**src/rtl/instr_decode_stage.sv**
```systemverilog
// instr_decode_stage: decodes fetched instruction words into opcode, register
// indices and raw immediate fields behind a 2-entry skid buffer.
// Ports: clk, rst_n (async, active low); in_valid/in_ready/in_instr/in_pc
// from fetch; flush discards all held beats; out_valid/out_ready handshake
// with execute; out_pc, out_cls, out_opcode, out_rd, out_rs, out_rt,
// out_cond, out_imm15, out_imm19, out_off23, out_illegal carry the beat.
// Optional feature macro: DECODE_ILLEGAL_TRAP_EN (flag reserved encodings).
module instr_decode_stage #(
    parameter int PC_W    = 32,
    parameter int INSTR_W = 32
) (
    input  logic            clk,
    input  logic            rst_n,
    input  logic            in_valid,
    output logic            in_ready,
    input  logic [31:0]     in_instr,
    input  logic [PC_W-1:0] in_pc,
    input  logic            flush,
    output logic            out_valid,
    input  logic            out_ready,
    output logic [PC_W-1:0] out_pc,
    output logic [1:0]      out_cls,
    output logic [5:0]      out_opcode,
    output logic [4:0]      out_rd,
    output logic [4:0]      out_rs,
    output logic [4:0]      out_rt,
    output logic [2:0]      out_cond,
    output logic [14:0]     out_imm15,
    output logic [18:0]     out_imm19,
    output logic [22:0]     out_off23,
    output logic            out_illegal
);

    if (INSTR_W != 32) begin : g_bad_width
        $error("instr_decode_stage: only INSTR_W = 32 is supported");
    end

    localparam logic [1:0] CLS_AR  = 2'b00;
    localparam logic [1:0] CLS_ART = 2'b01;
    localparam logic [1:0] CLS_L   = 2'b10;
    localparam logic [1:0] CLS_J   = 2'b11;

    typedef struct packed {
        logic [PC_W-1:0] pc;
        logic [1:0]      cls;
        logic [5:0]      opcode;
        logic [4:0]      rd;
        logic [4:0]      rs;
        logic [4:0]      rt;
        logic [2:0]      cond;
        logic [14:0]     imm15;
        logic [18:0]     imm19;
        logic [22:0]     off23;
        logic            illegal;
    } beat_t;

    function automatic beat_t decode(
        input logic [31:0]     instr,
        input logic [PC_W-1:0] pc
    );
        beat_t b;
        b         = '0;
        b.pc      = pc;
        b.cls     = instr[31:30];
        b.opcode  = instr[31:26];
        b.rd      = instr[25:21];
        b.rs      = instr[20:16];
        b.rt      = instr[15:11];
        case (b.cls)
            CLS_AR:  ;
            CLS_ART: b.imm19 = instr[18:0];
            CLS_L:   b.imm15 = instr[14:0];
            CLS_J: begin
                b.rd    = '0;
                b.rs    = '0;
                b.cond  = instr[25:23];
                b.off23 = instr[22:0];
            end
            default: ;
        endcase
`ifdef DECODE_ILLEGAL_TRAP_EN
        b.illegal = (b.opcode == 6'b001111)
                 || (b.opcode == 6'b011111)
                 || (b.cls == CLS_J && instr[25:23] == 3'b111);
        // Illegal beats still flow so execute can trap, but carry no immediate.
        if (b.illegal) begin
            b.imm15 = '0;
            b.imm19 = '0;
            b.off23 = '0;
        end
`else
        b.illegal = 1'b0;
`endif
        return b;
    endfunction

    beat_t main_q;
    beat_t skid_q;
    beat_t in_beat;
    logic  main_valid;
    logic  skid_valid;
    logic  accept;
    logic  drain;

    assign in_beat = decode(in_instr, in_pc);
    assign accept  = in_valid && !skid_valid;
    assign drain   = main_valid && out_ready;

    // Main register drives the outputs; the skid register only catches a
    // beat accepted while main is stalled, so in_ready is a pure flop output.
    always_ff @(posedge clk or negedge rst_n) begin
        if (!rst_n) begin
            main_valid <= 1'b0;
            skid_valid <= 1'b0;
            main_q     <= '0;
            skid_q     <= '0;
        end else if (flush) begin
            main_valid <= 1'b0;
            skid_valid <= 1'b0;
        end else if (!main_valid || drain) begin
            if (skid_valid) begin
                main_q     <= skid_q;
                main_valid <= 1'b1;
                skid_valid <= 1'b0;
            end else begin
                main_valid <= accept;
                if (accept) begin
                    main_q <= in_beat;
                end
            end
        end else if (accept) begin
            skid_q     <= in_beat;
            skid_valid <= 1'b1;
        end
    end

    assign in_ready    = !skid_valid;
    assign out_valid   = main_valid;
    assign out_pc      = main_q.pc;
    assign out_cls     = main_q.cls;
    assign out_opcode  = main_q.opcode;
    assign out_rd      = main_q.rd;
    assign out_rs      = main_q.rs;
    assign out_rt      = main_q.rt;
    assign out_cond    = main_q.cond;
    assign out_imm15   = main_q.imm15;
    assign out_imm19   = main_q.imm19;
    assign out_off23   = main_q.off23;
    assign out_illegal = main_q.illegal;

endmodule

```
**config.mk**
```make
export PLATFORM = ihp-sg13g2
export DESIGN_NAME = instr_decode_stage
export DESIGN_NICKNAME = d
export VERILOG_FILES = /design/src/rtl/instr_decode_stage.sv
export SDC_FILE = /design/constraint.sdc
export NUM_CORES = 1
export LEC_CHECK = 0
export ABC_AREA = 1
export BUFFER_PORTS_ARGS = -buffer_cell sg13g2_buf_2
export CORE_MARGIN = 25
export CORE_UTILIZATION = 24
export CTS_CLUSTER_DIAMETER = 50
export DETAILED_ROUTE_END_ITERATION = 8
export PLACE_DENSITY_LB_ADDON = 0.25
export REMOVE_ABC_BUFFERS = 1
export SLEW_MARGIN = 10
export SYNTH_ARGS = -nofsm -noshare
export SYNTH_HDL_FRONTEND = slang
export SYNTH_SLANG_ARGS = --single-unit
```
**constraint.sdc**
```tcl
create_clock -name clk -period 0.9 [get_ports clk]
set_input_delay 0.045 -clock clk [delete_from_list [all_inputs] [get_ports clk]]
set_output_delay 0.045 -clock clk [all_outputs]
set_load 0.01 [all_outputs]
```
==> metrics list, run 1 <==
- Cell type group with the largest total delay on the critical path: buffers and inverters
- Flip-flop cell with the highest count after synthesis: dfrbpq_1
- Power spread over the standard cell area amounts to approximately 1100 mW/mm2.
- Violations in the final reports: negative setup slack
- Static timing analysis puts the maximum clock frequency at a little over 900 MHz.
* Pins over their fanout limit: 0
- Distinct cell type count of the synthesized netlist: 22
- The initialized floorplan defines 77 standard-cell rows.
- STA classifies the critical path endpoint as a flop.
- The flow inserted 0 tap cells.
* Slew at the pin with the worst max-slew slack: 0.234 ns
- The later pin in the worst-skew pair is clocked with a latency of 0.28 ns.
* Seq/Total Area, Yosys: 0.540
- The root buffer cell chosen for the clock tree is buf_16.
- On the critical path, the stage with the largest delay is an instance of dfrbpq_2.
* Setup ws final: -0.175 ns
* Clock transition at path regs: roughly 0.02 ns
- In the final design database the tool counted approximately 1,900 nets.
- Cell count after synthesis: approximately 1,300
- Final min period: roughly 1.1 ns
- Post-synthesis average cell area: ~16 um2
- The setup path with the least slack is of type flop to flop.
- Setup violations remaining at the end of the flow were counted as between 200 and 250.
- Antenna-violating nets left: 0
- Max-cap violations in this run came to 0.
* Final cell area excluding filler cells: about 0.031 mm2
- Walking the worst path, the cells encountered are buf_2 > nor2_2 > nor2b_2 > nand2_2 > buf_4 > buf_8 > buf_1 > buf_1 > nand2b_2 > nor2b_1.
- Max FO, Critical Path: 5
- Core outline area: around 0.085 mm2
* Area post-placement: roughly 0.024 mm2
- Global Route Usage Sum: 0.0560
- By count the netlist is led by 509 x nand2_1, 228 x dfrbpq_1, 175 x o21ai_1, 102 x nand3_1, 90 x nor2b_1.
* Final period util: 1.19
- DIE AREA: around 0.12 mm2
* Vias in the first global route: ~11,000
* Non-filler instance count after layout: 1,820
* Netlist area before placement: slightly above 0.02 mm2
- Most frequent cell after synthesis: nand2_1
* Worst EP arrival: about 1.2 ns
- Standby leakage power: approximately 3.7 uW
- Number of placed I/O pins: 187
- Initial antenna violation count: 0
* Initial drt markers: 346
- The flow ran to the end, but the final reports show violations.
* Worst endpoint required time: around 1.1 ns
- Compared with the post-synthesis result, the final layout area differs by 51.5%.
- Summing over every cut layer, the via total after detailed routing is roughly 9,700.
* Power, Total: 35,600 uW
- Total length of routed wires: 50,700 um
* Clock skew: ~0.0052 ns
* Number of filler instances in the final layout: 5,337
- Class of the most critical hold timing path: primary input to flop
- Wire length of the first global-routing pass: ~76,000 um
- Fin. Hold Viols: 0
- Residual DRC count: 0
- dfrbpq_1 takes more of the synthesized area than any other cell.
* Number of warnings printed during yosys synthesis: 1
- Largest net degree at the start of global routing: 9
- TritonCTS buffer count: 57
- Fraction of layout instances using a drive strength above 1: 0.307
* RSZ-0062 raised after global routing: yes
* Maximum buffer depth of the clock tree: 3
* Die width: ~340 um
- IR analysis of the VDD net gives a maximum drop of between 20,000 and 30,000 uV.
- In this run the vertical extent of the chip is 344 um.
- Total instance count after detailed placement: 1,631
- Yosys top cell area share: 0.540
* Share of the core filled with cells in the final layout: 0.367
- Headroom to the max-slew limit came out at 0.907.
* Total half-perimeter wirelength after legalization and detailed placement: 38,300 um
- Worst slack, placed: -0.195 ns
- In this design, the critical path's most frequently occurring cell is buf_1.
* Kind of start point of the critical path: flop
* Effective utilization at floorplan: 0.243
- Dividing the detail-routed via count by the number of cells gives 5.32.
- The congestion estimate from routability-driven global placement came to around 0.54.
* H-tree lvl count: 3
- Num Clock Sinks: 228
* Final antenna diode count: 0
* Number of max-slew violations in the final report: 0
- Summed over all layers, the global routing overflow is 0.
* Buffers & Inverters on Critical Path: 5
- The pre-antenna-repair detailed-routing pass consisted of 4 iterations.
- Crit path largest cell delay: ~0.19 ns
- After synthesis the netlist holds a flip-flop and latch count of roughly 230.
* Largest cells by area after synthesis: dfrbpq_1 54%, nand2_1 18%, o21ai_1 7.7%
- Port buffering added approximately 190 buffers.
- Detailed-route wire length per cell: ~28 um
- Clock tree from TritonCTS: built
-- final cells by class --
cell class / instances / area [um2] / share of cell area
Inverter: 49 / 308 / 0.00985
Clock inverter: 24 / 183 / 0.00585
Clock buffer: 72 / 3160 / 0.101
Multi-Input combinational cell: 924 / 7740 / 0.247
Tie cell: 1 / 7.26 / 0.000232
Sequential cell: 228 / 11200 / 0.357
Timing Repair Buffer: 522 / 8750 / 0.279
-- final timing paths --
check / start / to / slack (ns) / cells past startpoint
setup reg to reg: skid_valid / out_imm15[10] / -0.17 / 10
min in group asynchronous: rst_n / out_off23[20] / 0.38 / 2
hold reg to reg: skid_q[16] / skid_q[16] / 0.28 / 2
max in group asynchronous: rst_n / out_imm15[5] / 0.09 / 5
hold / removal: in_instr[30] / skid_q[82] / 0.04 / 4
setup / recovery: skid_valid / out_imm15[10] / -0.17 / 10
-- placed cells by master, fill, tap and decap left out, drive strengths merged --
cell type and instances:
dlygate4sd3 64, o21ai 175, nor2b 91, nand2 511, nand2b 34, tielo 1, dfrbpq 228, a21oi 1
nor2 9, buf 530, nor3 1, nand3 102, inv 73
-- report_power, final --
| part | total [uW] | internal [uW] | switching [uW] |
|---|---|---|---|
| combinational | 3650 | 2020 | 1630 |
| sequential | 16200 | 15700 | 551 |
| clock | 15700 | 11300 | 4360 |
-- sequential cells by signal, indices dropped and copies added, names as in the netlist --
register and count:
out_opcode 4, out_pc 32, out_valid 1, skid_valid 1, out_rt 5, out_rd 5
out_cond 3, out_rs 5, skid_q 113, out_cls 2, out_imm15 15, out_imm19 19
out_off23 23
-- cell families after synthesis --
logic type	synth area share
simple gates	0.286
flops	0.540
compound gates	0.0772
buf+inv	0.0967
other cells	0.000351
-- metal layers --
| metal | GRT usage | wire [um] |
|---|---|---|
| Metal3 | 0.101 | 24800 |
| Metal2 | 0.125 | 25700 |
| Metal4 | 0 | 248 |
| Metal5 | 0 | 0 |
-- worst min-delay path: cells and delay by family --
family	cells	cell delay, ns
AOI/OAI and AO/OA	1	0.05
buffers and inverters	3	0.19
-- per-stage QoR --
step / hold WS, ns / TNS (ns)
finish: 0.0409 / -24.37
floorplan: 0.0977 / -548.27
detailed placement: 0.247 / -27.65
global route: 0.0191 / -44.92
CTS: 0.00628 / -29.11
global placement: 0.238 / -23.01
-- repair_timing --
| action | 4_1_cts | 5_1_grt |
|---|---|---|
| pin swaps | 41 | 11 |
| hold buffers | 64 | 0 |
| endpoints found under the hold margin | 101 | 0 |
| setup buffers | 18 | 12 |
| gates resized for setup | 205 | 40 |
| endpoints found under the setup margin | 227 | 227 |
| cloned | 0 | 0 |
(Power assumes the default switching activity.)
==> run 2, diff against run 1 <==
==> constraint.sdc (replaced) <==
create_clock -name clk -period 0.9 [get_ports clk]
set_input_delay 0.18 -clock clk [delete_from_list [all_inputs] [get_ports clk]]
set_output_delay 0.18 -clock clk [all_outputs]
set_load 0.01 [all_outputs]
==> run 2 against run 1 <==
The flow still finishes with violations (negative setup slack). Cell count fell by 1.6%. Combinational power fell by 2%. Total power rose by 1.3%. Critical path type unchanged. Highest routed layer unchanged.
==> metrics list, run 2 (same netlist as run 1, synthesis figures left out) <==
- The run finished, with violations left.
- Violations in the final reports: negative setup slack
* Power density over the cells: 1160 mW/mm2 (+1.9%)
- The post-CTS clock slew at the launch and capture registers of the worst setup and hold paths was 0.02 ns (about the same).
* CTS Root Buffer Type: buf_16
* Class of the most critical hold timing path: primary input to flop
* Clock insertion delay at the later pin of the skew report: 0.28 ns (about the same)
- The starting density of the core came to 0.243 (unchanged).
- The internal power component was 29,300 uW (+1.0%).
- Most frequent standard cell in the layout excluding fill and tap cells: nand2_1
- Clock skew: 0.00586 ns (+0.000669 ns)
- Setup repair after global routing could not meet its margin everywhere.
* Residual DRC count: 0 (unchanged)
* Sequential cell fraction of total power: 0.450 (-0.006)
- The path with the worst hold slack has its endpoint at skid_q[89].
- Number of placed I/O pins: 187 (unchanged)
* Register with the most flip-flops: skid_q
- Via count: 9,724 (+0.48%)
- The minimum clock period after layout came to 1.06 ns (-0.0128 ns).
* Fin nets: 1,822 (-1.6%)
* Pins over their fanout limit: 0 (unchanged)
- In the layout the commonest cells are 410 x nand2_1, 226 x dfrbpq_1, 223 x buf_2.
- The reported leakage power came to 3.68 uW (about the same).
- The count of placed standard cells in the final layout, fillers left out is 1,790 (-1.6%).
- The maximum number of pins on one net before global-route repair was 9 (unchanged).
- Core outline area: 0.0852 mm2 (unchanged)
* Max-Slew Margin vs Limit: 0.913 (+0.00638)
- The overall track demand over capacity in global routing came to 0.0554 (-0.000593).
* Area added between synthesis and finish: 50.6%
- The weighted congestion reported at the end of routability-driven placement was 0.537 (-0.15%).
- Number of max-slew violations in the final report: 0 (unchanged)
- Final period util: 1.18 (-0.0142)
- Worst setup path category: flop to flop
- TritonCTS buffer count: 58 (+1.8%)
* Max FO, Critical Path: 8 (+3)
* Number of iterations in the first detailed-routing pass: 4 (unchanged)
- The maximum resistive drop on vdd is 38,600 uV (+32%).
* Final-layout setup total negative slack: -23.59 ns (+0.773 ns)
- Antenna-violating nets left: 0 (unchanged)
* Share of the core filled with cells in the final layout: 0.365 (-0.00213)
* Sw frac: 0.186 (+0.00188)
- Slew at the pin with the worst max-slew slack: 0.218 ns (-0.0160 ns)
* Die width: 344 um (unchanged)
* Worst Hold Path Cells: 3 (-1)
* Clock tree from TritonCTS: built
- The inserted tap cell count is 0 (unchanged).
- The full die area is 0.118 mm2 (unchanged).
* Max reg flops: 113 (unchanged)
- Number of filler instances in the final layout: 5,398 (+1.1%)
- Worst reg2reg path endpoint: skid_q[50]
- The per-cell routed wire length came to 28.6 um (+2.6%).
- The hold violation total from the final report came to 0 (unchanged).
* Power dissipated by switching net loads: 6700 uW (+2.3%)
- Global route total overflow: 0 (unchanged)
- The worst hold path begins at in_pc[5].
* Fraction of layout instances using a drive strength above 1: 0.346 (+0.0398)
- Vias in the first global route: 10,502 (-1.8%)
- Initial antenna violation count: 0 (unchanged)
- The detailed-placement wirelength estimate is 38,400 um (+0.29%).
- Kind of start point of the critical path: flop
- Worst R2R Start: skid_valid
- The worst setup margin came to -0.162 ns (+0.0128 ns).
* FF/Latch Area: 0.0112 mm2 (about the same)
- The number of maximum-capacitance violations is 0 (unchanged).
* Vias/cell: 5.43 (+2.2%)
- The number of port buffers was 185 (unchanged).
* Wire length of the first global-routing pass: 74,900 um (-1.3%)
- The standard-cell row count is 77 (unchanged).
- Cell count of the worst reg-to-reg path: 8 (-2)
- H-tree lvl count: 3 (unchanged)
* Worst endpoint required time: 1.04 ns (about the same)
* Die Y-Extent: 344 um (unchanged)
- The relative contribution of the clock network to total power came to 0.450 (+0.008).
* Fmax: 942 MHz (+1.2%)
- Num Clock Sinks: 228 (unchanged)
* Maximum buffer depth of the clock tree: 3 (unchanged)
- Setup slack of the most critical reg-to-reg path: -0.16 ns (about the same)
- The count of antenna diodes in the layout was 0 (unchanged).
- The number of endpoints failing setup at the final stage is 227 (unchanged).
- Total instance count after detailed placement: 1,662 (+1.9%)
* Initial drt markers: 339 (-2.0%)
- Total length of routed wires: 51,200 um (+0.93%)
* Worst EP arrival: 1.21 ns (-0.02 ns)
- STA classifies the critical path endpoint as a flop.
- Area used by multi-input combinational logic: 0.00789 mm2 (+2.0%)
- The proportion of power drawn by combinational gates is 0.100 (-0.003).
-- run 2: routing by layer --
layer / wire, um / vias up / global-route usage
Metal4: 321 / 0 / 0
Metal3: 25200 / 59 / 0.102
Metal2: 25600 / 4390 / 0.121
Metal1: - / 5275 / -
Metal5: 0 / - / 0
-- run 2: repair_timing --
| action | 4_1_cts | 5_1_grt |
|---|---|---|
| setup endpoints to repair | 228 | 229 |
| hold buffers | 0 | 0 |
| setup buffers | 14 | 21 |
| resized for setup | 116 | 217 |
| pin swaps | 6 | 62 |
-- run 2: power by group through the flow --
stage | Combinational, uW | Sequential [uW] | Clock, uW
floorplan | 1210 | 16300 | 0
global placement | 3100 | 16300 | 0
detailed placement | 3130 | 16300 | 0
CTS | 3300 | 16200 | 16300
global route | 3980 | 16300 | 16800
finish | 3590 | 16200 | 16200
-- run 2: area by class of cell --
| type | count | share of cell area |
|---|---|---|
| tie | 1 | 0.000233 |
| inverter | 49 | 0.00991 |
| multi-input combinational | 924 | 0.253 |
| clock buffer | 76 | 0.105 |
| clock inverter | 21 | 0.00530 |
| timing repair buffer | 491 | 0.267 |
| sequential | 228 | 0.359 |
-- run 2: through the flow --
stage	total power [uW]	instance area (um2)	worst slack (ns)	hold slack, ns
2_1_floorplan	17500	19000	-2.62	0.233
4_1_cts	35800	28800	-0.193	0.0458
3_3_place_gp	19400	24300	-0.231	0.274
5_1_grt	37100	31100	-0.251	0.0559
6_report	36000	31100	-0.162	0.0947
3_5_place_dp	19400	24300	-0.379	0.279
-- run 2: how the worst max path moves through the flow --
stage               startpoint      endpoint  cells after the start
CTS                 skid_valid      in_ready                      6
floorplan           skid_valid   skid_q[100]                      3
global route        skid_valid     out_rt[2]                      8
detailed placement   out_ready  out_imm15[9]                     10
global placement     out_ready    skid_q[12]                      9
finish              skid_valid    skid_q[50]                      8
-- run 2: worst max-delay path: stages (launching register included) --
cell	delay, ns
dfrbpq_2	0.20
buf_8	0.08
buf_8	0.07
nor2b_2	0.06
nand2_2	0.11
buf_16	0.12
buf_16	0.10
buf_16	0.08
o21ai_1	0.10
